<file path="config.mk">
export PLATFORM = ihp-sg13g2
export DESIGN_NAME = mau_res_fifo
export DESIGN_NICKNAME = d
export VERILOG_FILES = /design/src/rtl/mau_pkg.sv /design/src/rtl/mau_res_mem.sv /design/src/rtl/mau_res_fifo.sv
export SDC_FILE = /design/constraint.sdc
export NUM_CORES = 1
export LEC_CHECK = 0
export ABC_AREA = 1
export BUFFER_PORTS_ARGS = -buffer_cell sg13g2_buf_2
export CORE_MARGIN = 22
export CORE_UTILIZATION = 40
export CTS_CLUSTER_DIAMETER = 100
export DETAILED_ROUTE_END_ITERATION = 10
export SLEW_MARGIN = 20
export SYNTH_ARGS = -nofsm -noshare
export SYNTH_HDL_FRONTEND = slang
export SYNTH_SLANG_ARGS = --single-unit
</file>
<file path="constraint.sdc">
create_clock -name clk -period 1.2 [get_ports clk]
set_clock_uncertainty 0.15 [all_clocks]
set_input_delay 0.3 -clock clk [delete_from_list [all_inputs] [get_ports clk]]
set_output_delay 0.3 -clock clk [all_outputs]
set_load 0.05 [all_outputs]
</file>
<file path="src/rtl/mau_pkg.sv">
// Shared types and constants for the MAU result buffer.
// mau_res_fifo has one build option, MAU_RES_FIFO_HWM_EN, which adds a high-water-mark output.
package mau_pkg;

    // Width of an ALU result word (matches the ALU res_q register).
    localparam int RES_W      = 10;

    // Default number of result buffer entries (power of two, at least 2).
    localparam int FIFO_DEPTH = 4;

    // One queued result: the carry sits in the MSB above the data.
    typedef struct packed {
        logic             carry;
        logic [RES_W-1:0] data;
    } res_word_t;

endpackage : mau_pkg

</file>
<file path="src/rtl/mau_res_mem.sv">
// DEPTH-entry register array for the MAU result buffer.
// It has one synchronous write port and one asynchronous read port.
// The storage is never reset. The FIFO masks the read data while it holds no valid entry.
module mau_res_mem
    import mau_pkg::*;
#(
    parameter int DEPTH = FIFO_DEPTH,
    parameter int AW    = $clog2(DEPTH)
) (
    input  logic          clk,
    input  logic          we,
    input  logic [AW-1:0] waddr,
    input  res_word_t     wdata,
    input  logic [AW-1:0] raddr,
    output res_word_t     rdata
);

    res_word_t mem_r [DEPTH];

    // Store the incoming word at the write address on an accepted push.
    always_ff @(posedge clk) begin
        if (we) begin
            mem_r[waddr] <= wdata;
        end
    end

    assign rdata = mem_r[raddr];

endmodule : mau_res_mem

</file>
<file path="src/rtl/mau_res_fifo.sv">
// This is the result buffer between alu_stage_4b and tx_4b in the 4-bit MAU.
// It queues {carry, result} words from the ALU and shows the head word to TX first-word-fall-through.
// Pointers carry an extra wrap bit, so full and empty can be told apart without a separate counter.
// in_ready depends only on registered state, so there is no combinational path from TX back to the ALU.
// Build option MAU_RES_FIFO_HWM_EN adds the hwm output. hwm is the peak occupancy since the last reset or flush.
module mau_res_fifo
    import mau_pkg::*;
#(
    parameter int DEPTH = FIFO_DEPTH,
    parameter int RES_W = mau_pkg::RES_W
) (
    input  logic                     clk,
    input  logic                     rst_n,
    input  logic                     flush,
    input  logic                     in_valid,
    output logic                     in_ready,
    input  logic [RES_W-1:0]         in_data,
    input  logic                     in_carry,
    output logic                     out_valid,
    input  logic                     out_ready,
    output logic [RES_W-1:0]         out_data,
    output logic                     out_carry,
    output logic [$clog2(DEPTH):0]   count,
`ifdef MAU_RES_FIFO_HWM_EN
    output logic [$clog2(DEPTH):0]   hwm,
`endif
    output logic                     overflow
);

    localparam int AW = $clog2(DEPTH);
    localparam int PW = AW + 1;
    localparam logic [PW-1:0] PTR_ZERO = {PW{1'b0}};
    localparam logic [PW-1:0] PTR_ONE  = {{(PW-1){1'b0}}, 1'b1};

    logic [PW-1:0] wr_ptr_r;
    logic [PW-1:0] rd_ptr_r;
    logic          overflow_r;
    logic [PW-1:0] wr_nxt_s;
    logic [PW-1:0] rd_nxt_s;
    logic          overflow_nxt_s;
    logic          empty_s;
    logic          full_s;
    logic          push_s;
    logic          pop_s;
    res_word_t     wdata_s;
    res_word_t     rdata_s;

    assign empty_s = (wr_ptr_r == rd_ptr_r);
    assign full_s  = (wr_ptr_r[AW-1:0] == rd_ptr_r[AW-1:0]) &&
                     (wr_ptr_r[PW-1] != rd_ptr_r[PW-1]);

    // A flush cycle writes nothing into storage, so a word presented with flush is really dropped.
    assign push_s  = in_valid & ~full_s & ~flush;
    assign pop_s   = ~empty_s & out_ready;

    assign wdata_s = '{carry: in_carry, data: in_data};

    mau_res_mem #(
        .DEPTH (DEPTH),
        .AW    (AW)
    ) u_mem (
        .clk   (clk),
        .we    (push_s),
        .waddr (wr_ptr_r[AW-1:0]),
        .wdata (wdata_s),
        .raddr (rd_ptr_r[AW-1:0]),
        .rdata (rdata_s)
    );

    // Compute next pointer and overflow state. Flush takes priority over push, pop and overflow.
    always_comb begin
        wr_nxt_s       = wr_ptr_r;
        rd_nxt_s       = rd_ptr_r;
        overflow_nxt_s = overflow_r;
        if (flush) begin
            wr_nxt_s       = PTR_ZERO;
            rd_nxt_s       = PTR_ZERO;
            overflow_nxt_s = 1'b0;
        end else begin
            if (push_s) begin
                wr_nxt_s = wr_ptr_r + PTR_ONE;
            end else begin
                wr_nxt_s = wr_ptr_r;
            end
            if (pop_s) begin
                rd_nxt_s = rd_ptr_r + PTR_ONE;
            end else begin
                rd_nxt_s = rd_ptr_r;
            end
            if (in_valid && full_s) begin
                overflow_nxt_s = 1'b1;
            end else begin
                overflow_nxt_s = overflow_r;
            end
        end
    end

    // Pointer and sticky-overflow registers. Reset empties the FIFO immediately.
    always_ff @(posedge clk or negedge rst_n) begin
        if (!rst_n) begin
            wr_ptr_r   <= PTR_ZERO;
            rd_ptr_r   <= PTR_ZERO;
            overflow_r <= 1'b0;
        end else begin
            wr_ptr_r   <= wr_nxt_s;
            rd_ptr_r   <= rd_nxt_s;
            overflow_r <= overflow_nxt_s;
        end
    end

    // Head word presented to TX. It is forced to zero while the FIFO is empty.
    always_comb begin
        out_data  = {RES_W{1'b0}};
        out_carry = 1'b0;
        if (!empty_s) begin
            out_data  = rdata_s.data;
            out_carry = rdata_s.carry;
        end else begin
            out_data  = {RES_W{1'b0}};
            out_carry = 1'b0;
        end
    end

    assign in_ready  = ~full_s;
    assign out_valid = ~empty_s;
    assign count     = wr_ptr_r - rd_ptr_r;
    assign overflow  = overflow_r;

`ifdef MAU_RES_FIFO_HWM_EN
    logic [PW-1:0] hwm_r;
    logic [PW-1:0] count_nxt_s;

    assign count_nxt_s = wr_nxt_s - rd_nxt_s;

    // Track the largest occupancy seen since the last reset or flush.
    always_ff @(posedge clk or negedge rst_n) begin
        if (!rst_n) begin
            hwm_r <= PTR_ZERO;
        end else if (flush) begin
            hwm_r <= PTR_ZERO;
        end else if (count_nxt_s > hwm_r) begin
            hwm_r <= count_nxt_s;
        end else begin
            hwm_r <= hwm_r;
        end
    end

    assign hwm = hwm_r;
`endif

endmodule : mau_res_fifo

</file>
<file path="ihp-sg13g2_excerpts/config.mk">
# Some lines of ihp-sg13g2/config.mk
# The design's config.mk overrides what is set with ?=.
export DONT_USE_CELLS += \
sg13g2_lgcp_1 \
sg13g2_sighold \
sg13g2_slgcp_1 \
sg13g2_dfrbp_2
export CORE_MARGIN ?= 17.5
export PLACE_DENSITY ?= 0.65
export MIN_ROUTING_LAYER    ?= Metal2
export MAX_ROUTING_LAYER    ?= Metal5
</file>
<file path="ihp-sg13g2_excerpts/tech.lef">
# Some lines of ihp-sg13g2/lef/sg13g2_tech.lef
LAYER Metal1
  TYPE ROUTING ;
  DIRECTION HORIZONTAL ;
  PITCH 0.42 ;
  WIDTH 0.16 ;
END Metal1
LAYER Metal2
  TYPE ROUTING ;
  DIRECTION VERTICAL ;
  PITCH 0.48 ;
  WIDTH 0.20 ;
END Metal2
LAYER Metal3
  TYPE ROUTING ;
  DIRECTION HORIZONTAL ;
  PITCH 0.42 ;
  WIDTH 0.20 ;
END Metal3
LAYER Metal4
  TYPE ROUTING ;
  DIRECTION VERTICAL ;
  PITCH 0.48 ;
  WIDTH 0.20 ;
END Metal4
LAYER Metal5
  TYPE ROUTING ;
  DIRECTION HORIZONTAL ;
  PITCH 0.42 ;
  WIDTH 0.20 ;
END Metal5
# Some lines of ihp-sg13g2/lef/sg13g2_stdcell.lef
SITE CoreSite
  CLASS CORE ;
  SIZE 0.48 BY 3.78 ;
END CoreSite
</file>
<file path="ihp-sg13g2_excerpts/setRC.tcl">
# Some lines of ihp-sg13g2/setRC.tcl
# Resistance in kohm and capacitance in pF, per um of wire. Final timing uses extracted values instead.
set_layer_rc -layer Metal2 -resistance 2.53519E-03 -capacitance 1.69121E-04
set_layer_rc -layer Metal3 -resistance 1.54329E-03 -capacitance 1.82832E-04
set_layer_rc -layer Metal4 -resistance 6.31424E-04 -capacitance 1.66454E-04
set_layer_rc -layer Metal5 -resistance 6.84051E-04 -capacitance 8.57431E-05
set_wire_rc -signal -resistance 2.07259E-03 -capacitance 1.73072E-04
set_wire_rc -clock -resistance 2.48603E-03 -capacitance 1.44812E-04
</file>
<file path="ihp-sg13g2_excerpts/cells.lib">
/* An excerpt, not the whole library; the values are those that the flow read. Cells: for some kinds
   of gate, the type with the most total area after synthesis of the first run. It also covers part
   of the worst setup path after synthesis of the first run. Some of that path's arcs have their
   delay table, with only the index points near the path's slews and loads. Further tables are
   examples, with their first few index points only. Everything else is left out. */
/* ihp-sg13g2/lib/sg13g2_stdcell_typ_1p20V_25C.lib */
library (sg13g2_stdcell_typ_1p20V_25C) {
  delay_model : table_lookup;
  capacitive_load_unit (1,pf);
  leakage_power_unit : "1pW";
  time_unit : "1ns";
  voltage_unit : "1V";
  nom_temperature : 25;
  nom_voltage : 1.2;
  operating_conditions (sg13g2_stdcell_typ_1p20V_25C) {
    process : 1;
    temperature : 25;
    voltage : 1.2;
  }
  lu_table_template (TIMING_DELAY_7x7ds1) {
    variable_1 : input_net_transition;
    variable_2 : total_output_net_capacitance;
  }
  power_lut_template (passive_POWER_7x1ds1) {
    variable_1 : input_transition_time;
  }
  cell (sg13g2_buf_1) {
    area : 7.2576;
    pin (X) {
      direction : "output";
      function : "A";
      max_capacitance : 0.3;
      timing () {
        related_pin : "A";
        timing_sense : positive_unate;
        timing_type : combinational;
        cell_rise (TIMING_DELAY_7x7ds1) {
          index_1 ("0.0966, 0.174");
          index_2 ("0.0234, 0.039");
          values ( \
            "0.149228, 0.192875", \
            "0.170779, 0.214343" \
          );
        }
      }
    }
    pin (A) {
      direction : "input";
      capacitance : 0.00226339;
    }
  }
  cell (sg13g2_dfrbpq_1) {
    area : 48.9888;
    cell_leakage_power : 510.516;
    pin (Q) {
      direction : "output";
      function : "IQ";
      max_capacitance : 0.3;
      timing () {
        related_pin : "CLK";
        timing_sense : non_unate;
        timing_type : rising_edge;
        cell_rise (TIMING_DELAY_7x7ds1) {
          index_1 ("0.0186, 0.0966");
          index_2 ("0.001, 0.0234");
          values ( \
            "0.156312, 0.221556", \
            "0.193883, 0.259702" \
          );
        }
      }
    }
    pin (CLK) {
      direction : "input";
      capacitance : 0.00276968;
      internal_power () {
        rise_power (passive_POWER_7x1ds1) {
          index_1 ("0.0186, 0.0966, 0.174");
          values ( \
            "0.0110468, 0.0106605, 0.0106869" \
          );
        }
      }
    }
    pin (D) {
      direction : "input";
      capacitance : 0.00141962;
    }
    pin (RESET_B) {
      direction : "input";
      capacitance : 0.00508666;
    }
    ff (IQ,IQN) {
      clear : "RESET_B'";
      clocked_on : "CLK";
      next_state : "D";
    }
  }
  cell (sg13g2_inv_1) {
    area : 5.4432;
    cell_leakage_power : 63.0032;
    pin (Y) {
      direction : "output";
      function : "!(A)";
      max_capacitance : 0.3;
    }
    pin (A) {
      direction : "input";
      capacitance : 0.00286745;
    }
  }
  cell (sg13g2_nand2_1) {
    area : 7.2576;
    cell_leakage_power : 81.2456;
    pin (Y) {
      direction : "output";
      function : "!(A*B)";
      max_capacitance : 0.3;
      timing () {
        related_pin : "A";
        timing_sense : negative_unate;
        timing_type : combinational;
        cell_fall (TIMING_DELAY_7x7ds1) {
          index_1 ("0.0966, 0.174, 0.3294");
          index_2 ("0.001, 0.0234");
          values ( \
            "0.0529312, 0.165599", \
            "0.0657727, 0.201198", \
            "0.083334, 0.257155" \
          );
        }
      }
      timing () {
        related_pin : "B";
        timing_sense : negative_unate;
        timing_type : combinational;
        cell_rise (TIMING_DELAY_7x7ds1) {
          index_1 ("0.0186, 0.0966, 0.174");
          index_2 ("0.001, 0.0234");
          values ( \
            "0.0264791, 0.090237", \
            "0.0522366, 0.133473", \
            "0.0659379, 0.1681" \
          );
        }
      }
    }
    pin (A) {
      direction : "input";
      capacitance : 0.00288593;
    }
    pin (B) {
      direction : "input";
      capacitance : 0.00297812;
    }
  }
  cell (sg13g2_nand3_1) {
    area : 9.072;
    pin (Y) {
      direction : "output";
      function : "!(A*B*C)";
      max_capacitance : 0.3;
      timing () {
        related_pin : "C";
        timing_sense : negative_unate;
        timing_type : combinational;
        cell_fall (TIMING_DELAY_7x7ds1) {
          index_1 ("0.0966, 0.174");
          index_2 ("0.0234, 0.039, 0.0648");
          values ( \
            "0.223763, 0.317191, 0.471129", \
            "0.250183, 0.344842, 0.499122" \
          );
        }
      }
    }
    pin (A) {
      direction : "input";
      capacitance : 0.00287977;
    }
    pin (B) {
      direction : "input";
      capacitance : 0.00300949;
    }
    pin (C) {
      direction : "input";
      capacitance : 0.00297917;
    }
  }
  cell (sg13g2_nand4_1) {
    area : 10.8864;
    pin (Y) {
      direction : "output";
      function : "!(A*B*C*D)";
      max_capacitance : 0.3;
      timing () {
        related_pin : "A";
        timing_sense : negative_unate;
        timing_type : combinational;
        cell_rise (TIMING_DELAY_7x7ds1) {
          index_1 ("0.3294, 0.6408");
          index_2 ("0.001, 0.0234");
          values ( \
            "0.0814472, 0.222153", \
            "0.0997191, 0.299722" \
          );
        }
      }
    }
    pin (A) {
      direction : "input";
      capacitance : 0.00287103;
    }
    pin (B) {
      direction : "input";
      capacitance : 0.00301034;
    }
    pin (C) {
      direction : "input";
      capacitance : 0.00302907;
    }
    pin (D) {
      direction : "input";
      capacitance : 0.00299934;
    }
  }
  cell (sg13g2_o21ai_1) {
    area : 9.072;
    cell_leakage_power : 126.64;
    pin (Y) {
      direction : "output";
      function : "!((A1+A2)*B1)";
      max_capacitance : 0.3;
    }
    pin (A1) {
      direction : "input";
      capacitance : 0.00337155;
    }
    pin (A2) {
      direction : "input";
      capacitance : 0.0033406;
    }
    pin (B1) {
      direction : "input";
      capacitance : 0.00320963;
    }
  }
  cell (sg13g2_xnor2_1) {
    area : 14.5152;
    pin (Y) {
      direction : "output";
      function : "!(A^B)";
      max_capacitance : 0.3;
      timing () {
        related_pin : "A";
        timing_sense : non_unate;
        timing_type : combinational;
        cell_rise (TIMING_DELAY_7x7ds1) {
          index_1 ("0.0186, 0.0966");
          index_2 ("0.001, 0.0234, 0.039");
          values ( \
            "0.0543961, 0.186415, 0.276347", \
            "0.0819378, 0.218583, 0.308879" \
          );
        }
      }
    }
    pin (A) {
      direction : "input";
      capacitance : 0.00562179;
    }
    pin (B) {
      direction : "input";
      capacitance : 0.00508831;
    }
  }
}
</file>
Yosys cells after proc, flatten, opt, wreduce, memory -nomap -nowiden:

Memories as Yosys holds them, arrays and structs flattened.
Index checks and enable logic that the tools add are counted.
W data, S select, Z words.

* add/sub/neg operators: 3
* equal/unequal tests: 3
* muxes and demuxes: 10
* bitwise logic cells: 6
* reductions and logical operators: 5

Operators with widths (count)
* $mux W3: 4
* $mux W10: 1
* $add A3 B1 Y3 const B: 2
* $reduce_bool A2 Y1: 3
* $mux W1: 5
* $and A1 B1 Y1: 3
* $eq A3 B3 Y1: 1
* $not A1 Y1: 3
* $sub A3 B3 Y3: 1
* $eq A2 B2 Y1: 1
* $logic_and A1 B1 Y1: 2
* $ne A1 B1 Y1: 1

* flip-flop bits (word level): 7
* RAM bits: 44
* input port bits: 16
* output and inout port bits: 17
* memories kept: 1

Memories
* u_mem.mem_r: words 4, width 11, rd ports 1, clocked after Yosys merged registers in 0, wr ports 1, RTL line mau_res_mem.sv:18 `res_word_t mem_r [DEPTH];`

Logic depth before layout (Yosys ltp):

Gate-level depths: netlist of the first run.

* depth after elaboration: 7
* gate-level depth with buffers: 9
* gate-level depth less buffers: 7

By module:

From an unflattened synthesis of the first run, not the netlist that was laid out.

* cell total of the unflattened synthesis: 373
* area, all modules: 5279.9 um2

By module, submodules not included
* mau_res_mem: times used 1, cells each 306, area each 4361.8 um2, seq. area each 2155.5 um2
* mau_res_fifo: times used 1, cells each 67, area each 918.1 um2, seq. area each 342.9 um2

Least setup slack after synthesis of the first run:

No wires, ideal clock.

* kind: register to register
* start point: register wr_ptr_r[1]
* end point: memory u_mem.mem_r[0][10] (netlist name)
* library setup time: 0.117 ns
* arrival time: 1.258 ns
* setup slack: -0.326 ns
* cell stages (with the launch flop): 7
* clock period less this slack: 1.526 ns
* cell sequence: dfrbpq_1 xnor2_1 nand3_1 nand4_1 buf_1 nand2_1 nand2_1

* cells in the longest elaborated chain, start to end: 7

Ends and longest elaborated chain
* start, declared: RTL line mau_res_fifo.sv:35 `logic [PW-1:0] wr_ptr_r;`
* start signal, assigned: RTL line mau_res_fifo.sv:105 `wr_ptr_r <= wr_nxt_s;`
* $eq A2 B2 Y1: RTL line mau_res_fifo.sv:49 `assign full_s = (wr_ptr_r[AW-1:0] == rd_ptr_r[AW-1:0]) &&`
* $logic_and A1 B1 Y1: RTL line mau_res_fifo.sv:49
* $not A1 Y1
* net in_ready: RTL line mau_res_fifo.sv:16 `output logic in_ready,`
* $and A1 B1 Y1 (2 in series): RTL line mau_res_fifo.sv:53 `assign push_s = in_valid & ~full_s & ~flush;`
* $mux W1: RTL line mau_res_mem.sv:22 `if (we) begin`
* $mux W1 (implied by the code): RTL line mau_res_mem.sv:23 `mem_r[waddr] <= wdata;`
* end, declared: RTL line mau_res_mem.sv:18

The timed path passes the listed nets, and every way through them passes these cells.

Worst setup path in the final report of the first run:

* start point: register rd_ptr_r[0]
* end point: output out_data[6]

* cells in the longest elaborated chain, start to end: 2

Ends and longest elaborated chain
* start, declared: RTL line mau_res_fifo.sv:36 `logic [PW-1:0] rd_ptr_r;`
* start signal, assigned: RTL line mau_res_fifo.sv:106 `rd_ptr_r <= rd_nxt_s;`
* $mem_v2 Z4 W11 or $eq A3 B3 Y1 (tied branches)
* $mux W10 (*): RTL line mau_res_fifo.sv:115 `if (!empty_s) begin`
* end, declared: RTL line mau_res_fifo.sv:21 `output logic [RES_W-1:0] out_data,`

Mark *: on every way between the ends. The rest lies on a longest branch, timed or not.

The excerpt's cells in the synthesized netlist of the first run:

Cells by type
* dfrbpq_1: count 51, total area 2498.4 um2
* nand2_1: count 90, total area 653.2 um2
* nand3_1: count 37, total area 335.7 um2
* o21ai_1: count 25, total area 226.8 um2
* inv_1: count 33, total area 179.6 um2
* buf_1: count 11, total area 79.8 um2
* xnor2_1: count 5, total area 72.6 um2
* nand4_1: count 3, total area 32.7 um2
* types not in the excerpt (12): count 62, total area 664.1 um2
* all cells: count 317, total area 4742.8 um2

Worst setup path after synthesis of the first run, arc by arc:

No wires, ideal clock.

* kind: register to register
* clock arrival at the launching flip-flop: 0.0000 ns

Arc by arc
* dfrbpq_1: arc CLK->Q, transitions rise->rise, input transition 0.0000 ns, load 0.0207 pF, cell delay 0.2045 ns, arrival at the output 0.2045 ns
* xnor2_1: arc A->Y, transitions rise->rise, input transition 0.0926 ns, load 0.0165 pF, cell delay 0.1747 ns, arrival at the output 0.3792 ns
* nand3_1: arc C->Y, transitions rise->fall, input transition 0.1670 ns, load 0.0614 pF, cell delay 0.4760 ns, arrival at the output 0.8552 ns
* nand4_1: arc A->Y, transitions fall->rise, input transition 0.5126 ns, load 0.0052 pF, cell delay 0.1253 ns, arrival at the output 0.9805 ns
* buf_1: arc A->X, transitions rise->rise, input transition 0.1195 ns, load 0.0293 pF, cell delay 0.1720 ns, arrival at the output 1.1525 ns
* nand2_1: arc A->Y, transitions rise->fall, input transition 0.1278 ns, load 0.0029 pF, cell delay 0.0682 ns, arrival at the output 1.2208 ns
* nand2_1: arc B->Y, transitions fall->rise, input transition 0.0488 ns, load 0.0014 pF, cell delay 0.0377 ns, arrival at the output 1.2585 ns

* arrival time: 1.2585 ns
* required time: 0.9325 ns
* setup slack: -0.3260 ns

==> impl_metrics.tcl, run 1 <==
set metrics [dict create \
    status "finished, violations left" \
    violations "negative setup slack" \
    drive_above_1_share 0.343 \
    insertion_delay_ns 0.24 \
    grt_antenna_before_repair 0 \
    cpMostUsedCell "nor2_2" \
    wl_mm 10.4 \
    sw_frac_of_total 0.261 \
    grt_pass1_vias 2637 \
    synth_comb_area_leader "simple AND/OR/NAND/NOR gates" \
    start_util 0.413 \
    grtUsagemetal2 0.169 \
    combPwrFrac 0.314 \
    synthXorXnorAreaFrac 0.0214 \
    grt.total_usage 0.0637 \
    p_leak_uw 0.333 \
    synthSimpleGateAreaFrac 0.262 \
    clock_path_buffers 2 \
    via_count 2472 \
    yosysUniqueCellTypes 20 \
    routed-wl-metal3_mm 4.28 \
    htreeDepth 3 \
    hp-class "in2reg" \
    irDropWorstVdd_uv 7840 \
    critical-path-max-stage-delay_ns 0.23 \
    slew_headroom 0.909 \
    endpoint_kind "output pin" \
    switchingPower_uw 1420 \
    avgViaCountPerCell 5.27 \
    p_seq_frac 0.557 \
    use_metal3 0.0950 \
    setup_viol 63 \
    start_kind "flip-flop" \
    crit_fanout 8 \
    setup_ws_ns -0.373 \
    critical_path.top_delay_family "buffers and inverters" \
    crit_required_ns 0.75 \
    final_hold_viol_count 0 \
    place_congestion 0.494 \
    synth_compound_area_frac 0.108 \
    mostFrequentLayoutCells "47 x dfrbpq_1, 46 x nand2_1, 45 x nand2_2" \
    drc 0 \
    pre_cts_slack_ns -0.202 \
    coreArea_mm2 0.0115 \
    powerDensity_mw_per_mm2 784 \
    dr_wl_metal4_um 451 \
    finalPower_uw 5430 \
    rsz0062_at_grt "true" \
    finalCritPeriodShare 1.31 \
    clock_sinks 51 \
    num_antenna_cells 0 \
    grt_max_degree 9 \
    ios 33 \
    postSynthCellCount 317 \
    cts_hold_buf 0 \
    synthMuxAreaShare 0 \
    drtIter0Drc 144 \
    syn_area_mm2 0.00474 \
    final_common_cell "dfrbpq_1" \
    path_class "reg2out" \
    overflow 0 \
    ant_nets 0 \
    rows 28 \
    grt_pass1_wl_mm 16.8 \
    clockPowerShare 0.130 \
    area_delta_synth_final_pct 46.2 \
    die_area_mm2 0.0234 \
    cts_root_buf "buf_4" \
    io_buffers 32 \
    critical_path_buf_inv_count 3 \
    crit_arrival_ns 1.12 \
    finalSetupTns_ns -14.11 \
    critical-path-slowest-cell "dfrbpq_2" \
    die_w_um 153 \
    ys_seq_area_frac 0.527 \
    drv_fanout 0 \
    cts_made_buffers 9 \
    min_period_ns 1.57 \
    grt_busiest_layer "Metal2" \
    path_cells "buf_2 > nor2_2 > buf_4 > a221oi_1 > nor2_2 > buf_8" \
    first_pass_iters 4 \
    cts_tree "built" \
    dp_hpwl_mm 7.65 \
    avgSynthCellArea_um2 15.0 \
    wl_per_cell_um 22.1 \
    ys_ff_latch 51 \
    yosys_warnings 1 \
    wl_metal2_mm 5.65 \
    worst_pin_slew_ns 0.227 \
    p_int_uw 4010 \
    maxSlewViolCount 0 \
    nWellTaps 0 \
    fmax_ghz 0.636 \
    clkTransAtPathRegs_ns 0.05 \
    final_nets 480 \
    globalRoutemetal4Util 0 \
    maxCapViolations 0 \
    hold_ws_ns 0.0724 \
    die_h_um 153 \
]
[worst register-to-register path, delay by kind of cell, from the launching register on]
family / cells / stage delay (ns)
xor gates and xnor gates: 1 / 0.13
DFF: 1 / 0.22
and+or+nand+nor: 4 / 0.28
buffers and inverters: 6 / 0.57
[cell type report]
class,instances,area [µm²]
fill,624,4550
sequential,51,2510
multi-input combinational,214,2100
timing repair buffer,111,1630
tie,44,319
inverter,33,198
clock buffer,11,145
clock inverter,5,27.2
[stage by stage]
step / area (µm²) / cells / utilization
floorplan: 5140 / 360 / -
global placement: 5920 / 441 / 0.515
detailed placement: 5920 / 441 / 0.515
CTS: 6640 / 468 / 0.578
global route: 6930 / 469 / 0.604
finish: 6930 / 469 / 0.604
[cell usage after synthesis, drive strengths merged]
master / count / area (µm²)
nand2: 91 / 664
dfrbpq: 51 / 2500
nand3: 37 / 336
inv: 33 / 180
o21ai: 25 / 227
nor2: 21 / 152
buf: 18 / 201
a21oi: 14 / 127
a221oi: 11 / 160
xnor2: 5 / 72.6
nand4: 3 / 32.7
nor2b: 3 / 30.8
nor3: 2 / 25.4
xor2: 2 / 29.0
tiehi: 1 / 7.26
[routing by layer]
| layer | vias to the layer above | part of all wire |
|---|---|---|
| Metal1 | 1328 | - |
| Metal2 | 1089 | 0.54 |
| Metal3 | 55 | 0.41 |
| Metal4 | 0 | 0.043 |
| Metal5 | - | 0 |
[sequential cells by signal, summed over array words and instances (netlist names)]
name,count
u_mem.mem_r,44
rd_ptr_r,3
wr_ptr_r,3
overflow,1
[final timing paths]
path / slack, ns / to / start / cells after the start
worst max register to register: -0.26 / u_mem.mem_r[3][5] / rd_ptr_r[1] / 11
worst min register to register: 0.14 / overflow / overflow / 2
max in group asynchronous: 0.72 / rd_ptr_r[0] / rst_n / 1
worst max-delay path: -0.37 / out_data[6] / rd_ptr_r[0] / 6
min in group asynchronous: 0.16 / wr_ptr_r[2] / rst_n / 1
worst min-delay path: 0.07 / overflow / flush / 2
[power groups by stage]
stage	Combinational [µW]	Clock, µW	Sequential [µW]
finish	1710	704	3020
global route	1850	782	3060
CTS	1560	718	3010
detailed placement	1230	0	3030
global placement	1220	0	3020
floorplan	830	0	2970
[cell families after synthesis]
| logic type | count (synthesis) |
|---|---|
| simple gates | 157 |
| xor+xnor | 7 |
| buf+inv | 51 |
| compound gates | 50 |
| other cells | 1 |
| flops | 51 |
[repair_timing]
| item | 4_1_cts | 5_1_grt |
|---|---|---|
| pin swaps | 13 | 11 |
| endpoints found under the setup margin | 66 | 67 |
| resized for setup | 73 | 54 |
| gates cloned | 0 | 0 |
| hold endpoints to repair | 0 | 0 |
| setup buffers | 12 | 5 |
Note: power is estimated with default switching activity, not from simulation.
==> run 2, diff against run 1 <==
--- a/config.mk
+++ b/config.mk
@@ -7,6 +7,7 @@
 export LEC_CHECK = 0
 export ABC_AREA = 1
 export BUFFER_PORTS_ARGS = -buffer_cell sg13g2_buf_2
+export CAP_MARGIN = 20
 export CORE_MARGIN = 22
 export CORE_UTILIZATION = 40
 export CTS_CLUSTER_DIAMETER = 100
@@ -14,4 +15,5 @@
 export SLEW_MARGIN = 20
 export SYNTH_ARGS = -nofsm -noshare
 export SYNTH_HDL_FRONTEND = slang
+export SYNTH_HIERARCHICAL = 1
 export SYNTH_SLANG_ARGS = --single-unit
==> run 2 against run 1 <==
The flow still finishes with violations (negative setup slack). Critical path type unchanged. Fmax grew 1.9%. Sequential power about the same. Register-to-register slack worse by 0.02 ns. Non-clock buffer count shrank 3. Largest power group unchanged. Largest cell class is now multi-input combinational cells. Critical path depth grew 1.
==> impl_metrics.tcl, run 2 <==
set metrics [dict create \
    setup_viol 61 \
    fin_util 0.575 \
    fmax_ghz 0.648 \
    slew_headroom 0.939 \
    ios 33 \
    synth_top_area_cell "dfrbpq_1" \
    die_area_mm2 0.0252 \
    via_count 2667 \
    p_leak_uw 0.401 \
    violations "negative setup slack" \
    clock_path_buffers 2 \
    yosysUniqueCellTypes 22 \
    grt_pass1_vias 2775 \
    avgSynthCellArea_um2 14.2 \
    multi_input_area_mm2 0.00276 \
    r2r_slack_ns -0.28 \
    synth_most_common_cell "nand2_1" \
    drive_above_1_share 0.421 \
    area_delta_synth_final_pct 41.7 \
    largest_register_ffs 44 \
    crit_fanout 6 \
    worstReg2RegEnd "u_mem/mem_r[1][2]" \
    finalSetupTns_ns -15.50 \
    largest_register "u_mem/mem_r" \
    postSynthCellCount 373 \
    synthTopCellsByCount "188 x nand2_1, 51 x dfrbpq_1, 34 x nor2b_1" \
    syn_area_mm2 0.00528 \
    dr_wl_metal4_um 187 \
    hold_path_depth 3 \
    cts_hold_buf 0 \
    holdPathEnd "u_mem/mem_r[3][7]" \
    min_period_ns 1.54 \
    finalPower_uw 5470 \
    worstReg2RegStart "rd_ptr_r[0]" \
    clkTransAtPathRegs_ns 0.05 \
    setup_ws_ns -0.344 \
    pre_cts_slack_ns -0.195 \
    final_nets 533 \
    cts_made_buffers 9 \
    synthTopCellsByArea "dfrbpq_1 47%, nand2_1 26%, nor2b_1 5.8%" \
    num_antenna_cells 0 \
    hp-start "in_data[7]" \
    drc 0 \
    ant_nets 0 \
    wl_metal2_mm 6.32 \
    mostFrequentLayoutCells "98 x nand2_1, 91 x nand2_2, 45 x dfrbpq_1" \
    insertion_delay_ns 0.23 \
    hp-class "in2reg" \
    powerDensity_mw_per_mm2 732 \
    finalCritPeriodShare 1.29 \
    die_h_um 159 \
    seq_area_mm2 0.00251 \
    irDropWorstVdd_uv 15400 \
    worst_pin_slew_ns 0.153 \
    maxSlewViolCount 0 \
    wl_mm 11.4 \
    hold_ws_ns 0.101 \
    routed-wl-metal3_mm 4.87 \
    die_w_um 159 \
    ys_seq_area_frac 0.473 \
    coreArea_mm2 0.0130 \
    nFillCells 720 \
    clock_sinks 51 \
    drtIter0Drc 178 \
    cts_tree "built" \
    grt_pass1_wl_mm 18.0 \
    dp_hpwl_mm 8.51 \
    rsz0062_at_grt "true" \
    largest_registers "u_mem/mem_r x44, rd_ptr_r x3, wr_ptr_r x3" \
    grt_antenna_before_repair 0 \
    ys_ff_latch 51 \
    drv_fanout 0 \
    htreeDepth 3 \
    avgViaCountPerCell 5.11 \
    grt_max_degree 9 \
    maxCapViolations 0 \
    place_congestion 0.532 \
    overflow 0 \
    ys.flop_type "dfrbpq_1" \
    crit_arrival_ns 1.09 \
    yosys_warnings 4 \
    first_pass_iters 4 \
    yosysTopAreaCellShare 0.473 \
    endpoint_kind "output pin" \
    rows 30 \
    status "finished, violations left" \
    final_common_cell "nand2_1" \
    start_kind "flip-flop" \
    path_class "reg2out" \
    wl_per_cell_um 21.9 \
    cts_root_buf "buf_4" \
    final_hold_viol_count 0 \
    grt.total_usage 0.0628 \
    start_util 0.406 \
    reg2regPathDepth 11 \
    nWellTaps 0 \
    crit_required_ns 0.75 \
    io_buffers 32 \
]
[run 2: cell types whose count changed in the layout (fill, tap and decap cells not counted), sizes merged, moves of 4 or more]
cell and delta:
nand2 +98, nor2b +31, o21ai -25, inv -21, a221oi -11, a21oi -10
nand3 -5, nor2 -4
[run 2: final cells by class]
| cell class | instances | share of cell area |
|---|---|---|
| multi-input cells | 291 | 0.369 |
| flip-flops and latches | 51 | 0.335 |
| repair buffers | 108 | 0.214 |
| tie cells | 44 | 0.0427 |
| clock buffers | 11 | 0.0194 |
| inverters | 12 | 0.0155 |
| clock inverters | 5 | 0.00364 |
[run 2: cell families after synthesis]
family,after synthesis,share of synthesized area
DFF,51,0.473
other,1,0.00137
AOI/OAI and AO/OA,4,0.00687
xor gates and xnor gates,9,0.0247
and+or+nand+nor,278,0.412
buffers and inverters,30,0.0818
[run 2: how the worst max path moves through the flow]
stage                   to  slack [ns]  cells past startpoint         from
3_3_place_gp   out_data[8]       -0.18                      8  rd_ptr_r[0]
6_report          count[1]       -0.34                      7  rd_ptr_r[0]
5_1_grt        out_data[2]       -0.43                      6  rd_ptr_r[0]
4_1_cts        out_data[9]       -0.36                      8  rd_ptr_r[0]
3_5_place_dp   out_data[8]       -0.20                      8  rd_ptr_r[0]
2_1_floorplan    out_carry       -0.48                      5  wr_ptr_r[1]
[run 2: routing by layer]
layer	up-vias	track usage	share of wire
Metal3	37	0.0975	0.43
Metal4	4	0.00107	0.016
Metal2	1181	0.160	0.55
Metal5	-	0	0.0043
Metal1	1445	-	-
[run 2: per-stage QoR]
stage	cell area [µm²]	instances
2_1_floorplan	5840	416
3_3_place_gp	6330	489
3_5_place_dp	6330	489
4_1_cts	7170	519
5_1_grt	7480	522
6_report	7480	522
[run 2: critical path, cell delays in order (launching register included)]
cell and delay [ns]:
dfrbpq_2 0.23, buf_16 0.10, buf_8 0.07, inv_4 0.02, nor2_2 0.07, buf_1 0.10, xnor2_1 0.14, buf_8 0.13
[run 2: what timing repair did]
action | in CTS | in global routing
setup buffers | 16 | 10
resized for setup | 89 | 53
setup endpoints to repair | 60 | 67
pin swaps | 35 | 15
[run 2: power by group]
| group | total [µW] | switching, µW | internal, µW |
|---|---|---|---|
| logic | 1770 | 809 | 965 |
| clock network | 696 | 387 | 308 |
| registers | 3000 | 192 | 2810 |
==> run 3, diff against run 2 <==
--- a/config.mk
+++ b/config.mk
@@ -5,7 +5,6 @@
 export SDC_FILE = /design/constraint.sdc
 export NUM_CORES = 1
 export LEC_CHECK = 0
-export ABC_AREA = 1
 export BUFFER_PORTS_ARGS = -buffer_cell sg13g2_buf_2
 export CAP_MARGIN = 20
 export CORE_MARGIN = 22
==> run 3 against run 2 <==
Global-route usage decreased by 1.2 points. Sequential cell count unchanged. Synthesized cell count decreased by 50%. The run still ends with negative setup slack unresolved. Final cell count decreased by 40%. Combinational power increased by 4%. Wire length decreased by 31%. Core utilization decreased by 3.7 points. Total power increased by 4.5%. Hold slack improved by 0.028 ns.
==> impl_metrics.tcl, run 3 <==
set metrics [dict create \
    worst_pin_slew_ns 0.227 \
    status "finished, violations left" \
    place_area_mm2 0.00547 \
    drive_above_1_share 0.289 \
    clock_path_buffers 2 \
    seq_area_mm2 0.00251 \
    clkTransAtPathRegs_ns 0.05 \
    ant_nets 0 \
    crit_fanout 4 \
    die_h_um 151 \
    grt_max_degree 9 \
    synth_top_area_cell "dfrbpq_1" \
    wl_metal2_mm 4.10 \
    num_antenna_cells 0 \
    irDropWorstVdd_uv 9590 \
    fin_area_mm2 0.00604 \
    grt_antenna_before_repair 0 \
    cts_made_buffers 9 \
    finalCritPeriodShare 1.29 \
    io_buffers 32 \
    synthTopCellsByCount "51 x dfrbpq_1, 44 x mux2_1, 12 x and2_1" \
    mostFrequentLayoutCells "46 x dfrbpq_1, 44 x mux2_1, 44 x tiehi" \
    grt_pass1_wl_mm 12.4 \
    start_util 0.405 \
    coreArea_mm2 0.0112 \
    crit_arrival_ns 1.10 \
    cts_tree "built" \
    place_congestion 0.484 \
    slew_headroom 0.910 \
    largest_register_ffs 44 \
    die_area_mm2 0.0227 \
    first_pass_iters 4 \
    dp_hpwl_mm 5.88 \
    largest_registers "u_mem/mem_r x44, rd_ptr_r x3, wr_ptr_r x3" \
    hp-class "in2reg" \
    wl_per_cell_um 25.1 \
    overflow 0 \
    wl_mm 7.92 \
    grt.total_usage 0.0511 \
    multi_input_area_mm2 0.00187 \
    min_period_ns 1.55 \
    ios 33 \
    dr.max_layer_used "Metal4" \
    pre_cts_slack_ns -0.183 \
    endpoint_kind "output pin" \
    rows 28 \
    final_hold_viol_count 0 \
    postSynthCellCount 185 \
    clockPowerShare 0.115 \
    maxSlewViolCount 0 \
    yosysUniqueCellTypes 25 \
    maxCapViolations 0 \
    grt_pass1_vias 1939 \
    htreeDepth 3 \
    violations "negative setup slack" \
    final_common_cell "dfrbpq_1" \
    p_seq_frac 0.564 \
    p_leak_uw 0.364 \
    insertion_delay_ns 0.23 \
    via_count 1731 \
    area_delta_synth_final_pct 32.9 \
    setup_viol 65 \
    synth_most_common_cell "dfrbpq_1" \
    ys.flop_type "dfrbpq_1" \
    avgSynthCellArea_um2 24.6 \
    yosys_warnings 4 \
    ys_seq_area_frac 0.549 \
    switchingPower_uw 1320 \
    clock_sinks 51 \
    routed-wl-metal3_mm 3.67 \
    nWellTaps 0 \
    cts_hold_buf 0 \
    drv_fanout 0 \
    largest_register "u_mem/mem_r" \
    avgViaCountPerCell 5.50 \
    powerDensity_mw_per_mm2 947 \
    start_kind "flip-flop" \
    syn_area_mm2 0.00455 \
    yosysTopAreaCellShare 0.549 \
    synthTopCellsByArea "dfrbpq_1 55%, mux2_1 18%, mux4_1 9.2%" \
    die_w_um 151 \
    p_int_uw 4410 \
    worstReg2RegStart "rd_ptr_r[0]" \
    drtIter0Drc 77 \
    nFillCells 633 \
    final_nets 328 \
    rsz0062_at_grt "true" \
    setup_ws_ns -0.348 \
    fmax_ghz 0.646 \
    hp-start "in_data[6]" \
    dr_wl_metal4_um 152 \
    finalSetupTns_ns -18.78 \
    ys_ff_latch 51 \
    path_class "reg2out" \
    crit_required_ns 0.75 \
    drc 0 \
    sw_frac_of_total 0.230 \
    combPwrFrac 0.321 \
    cts_root_buf "buf_4" \
    crit_start "wr_ptr_r[1]" \
]
## run 3: cell count changes after synthesis, moves of 4 or more
cell,delta
o21ai_1,+7
mux2_1,+44
nor2_1,-11
buf_8,-8
mux4_1,+11
nand2_1,-185
and2_1,+12
nand3_1,-25
nor3_2,+4
nor2b_1,-33
## run 3: power by group through the flow
stage	combinational [µW]	sequential [µW]	clock, µW
2_1_floorplan	1120	3220	0
5_1_grt	1960	3270	743
3_5_place_dp	1500	3270	0
6_report	1840	3230	657
4_1_cts	1810	3240	693
3_3_place_gp	1490	3260	0
## run 3: worst max-delay path: stages, from the launching register on
cell and delay (ns):
dfrbpq_2 0.20, xor2_1 0.11, buf_2 0.09, nor3_2 0.09
buf_2 0.10, inv_4 0.03, buf_4 0.08, and2_1 0.08
buf_8 0.09
## run 3: repair_timing
item	4_1_cts	5_1_grt
hold endpoints to repair	0	0
resized for setup	35	12
endpoints found under the setup margin	61	67
setup buffers	14	4
pin swaps	7	11
## run 3: final cells by class
class / count / area share
multi-input cells: 115 / 0.310
repair buffers: 81 / 0.183
clock inverters: 5 / 0.00450
tie cells: 44 / 0.0529
flip-flops and latches: 51 / 0.415
inverters: 10 / 0.0129
clock buffers: 9 / 0.0216
## run 3: layer usage
metal	up-vias	global-route usage
Metal4	0	0.00189
Metal5	-	0
Metal3	28	0.0841
Metal2	767	0.123
Metal1	936	-
## run 3: per-stage QoR
stage	utilization	std cells	hold WS, ns	power, µW
finish	0.538	315	0.130	5720
global route	0.538	315	0.0966	5980
CTS	0.531	320	0.107	5740
detailed placement	0.487	292	0.128	4770
global placement	0.487	292	0.121	4750
floorplan	-	228	0.149	4340
## run 3: cell families (layout without fill, tap and decap cells)
family | Yosys count | count (layout) | share of synthesized area
buffers and inverters | 18 | 105 | 0.0443
AO/OA/AOI/OAI | 15 | 15 | 0.0311
AND/OR/NAND/NOR | 38 | 38 | 0.0834
XOR/XNOR | 7 | 7 | 0.0223
flip-flops | 51 | 51 | 0.549
other | 1 | 44 | 0.00160
multiplexers | 55 | 55 | 0.268
## run 3: path summary, 6_finish.rpt
path                                     endpoint  cells past startpoint  slack, ns
worst max-delay path                    out_carry                      8      -0.35
worst min-delay path            u_mem/mem_r[2][6]                      2       0.13
worst max register to register  u_mem/mem_r[0][2]                     11      -0.33
worst min register to register           overflow                      2       0.13
max in group asynchronous             rd_ptr_r[1]                      1       0.70
min in group asynchronous             wr_ptr_r[2]                      1       0.17
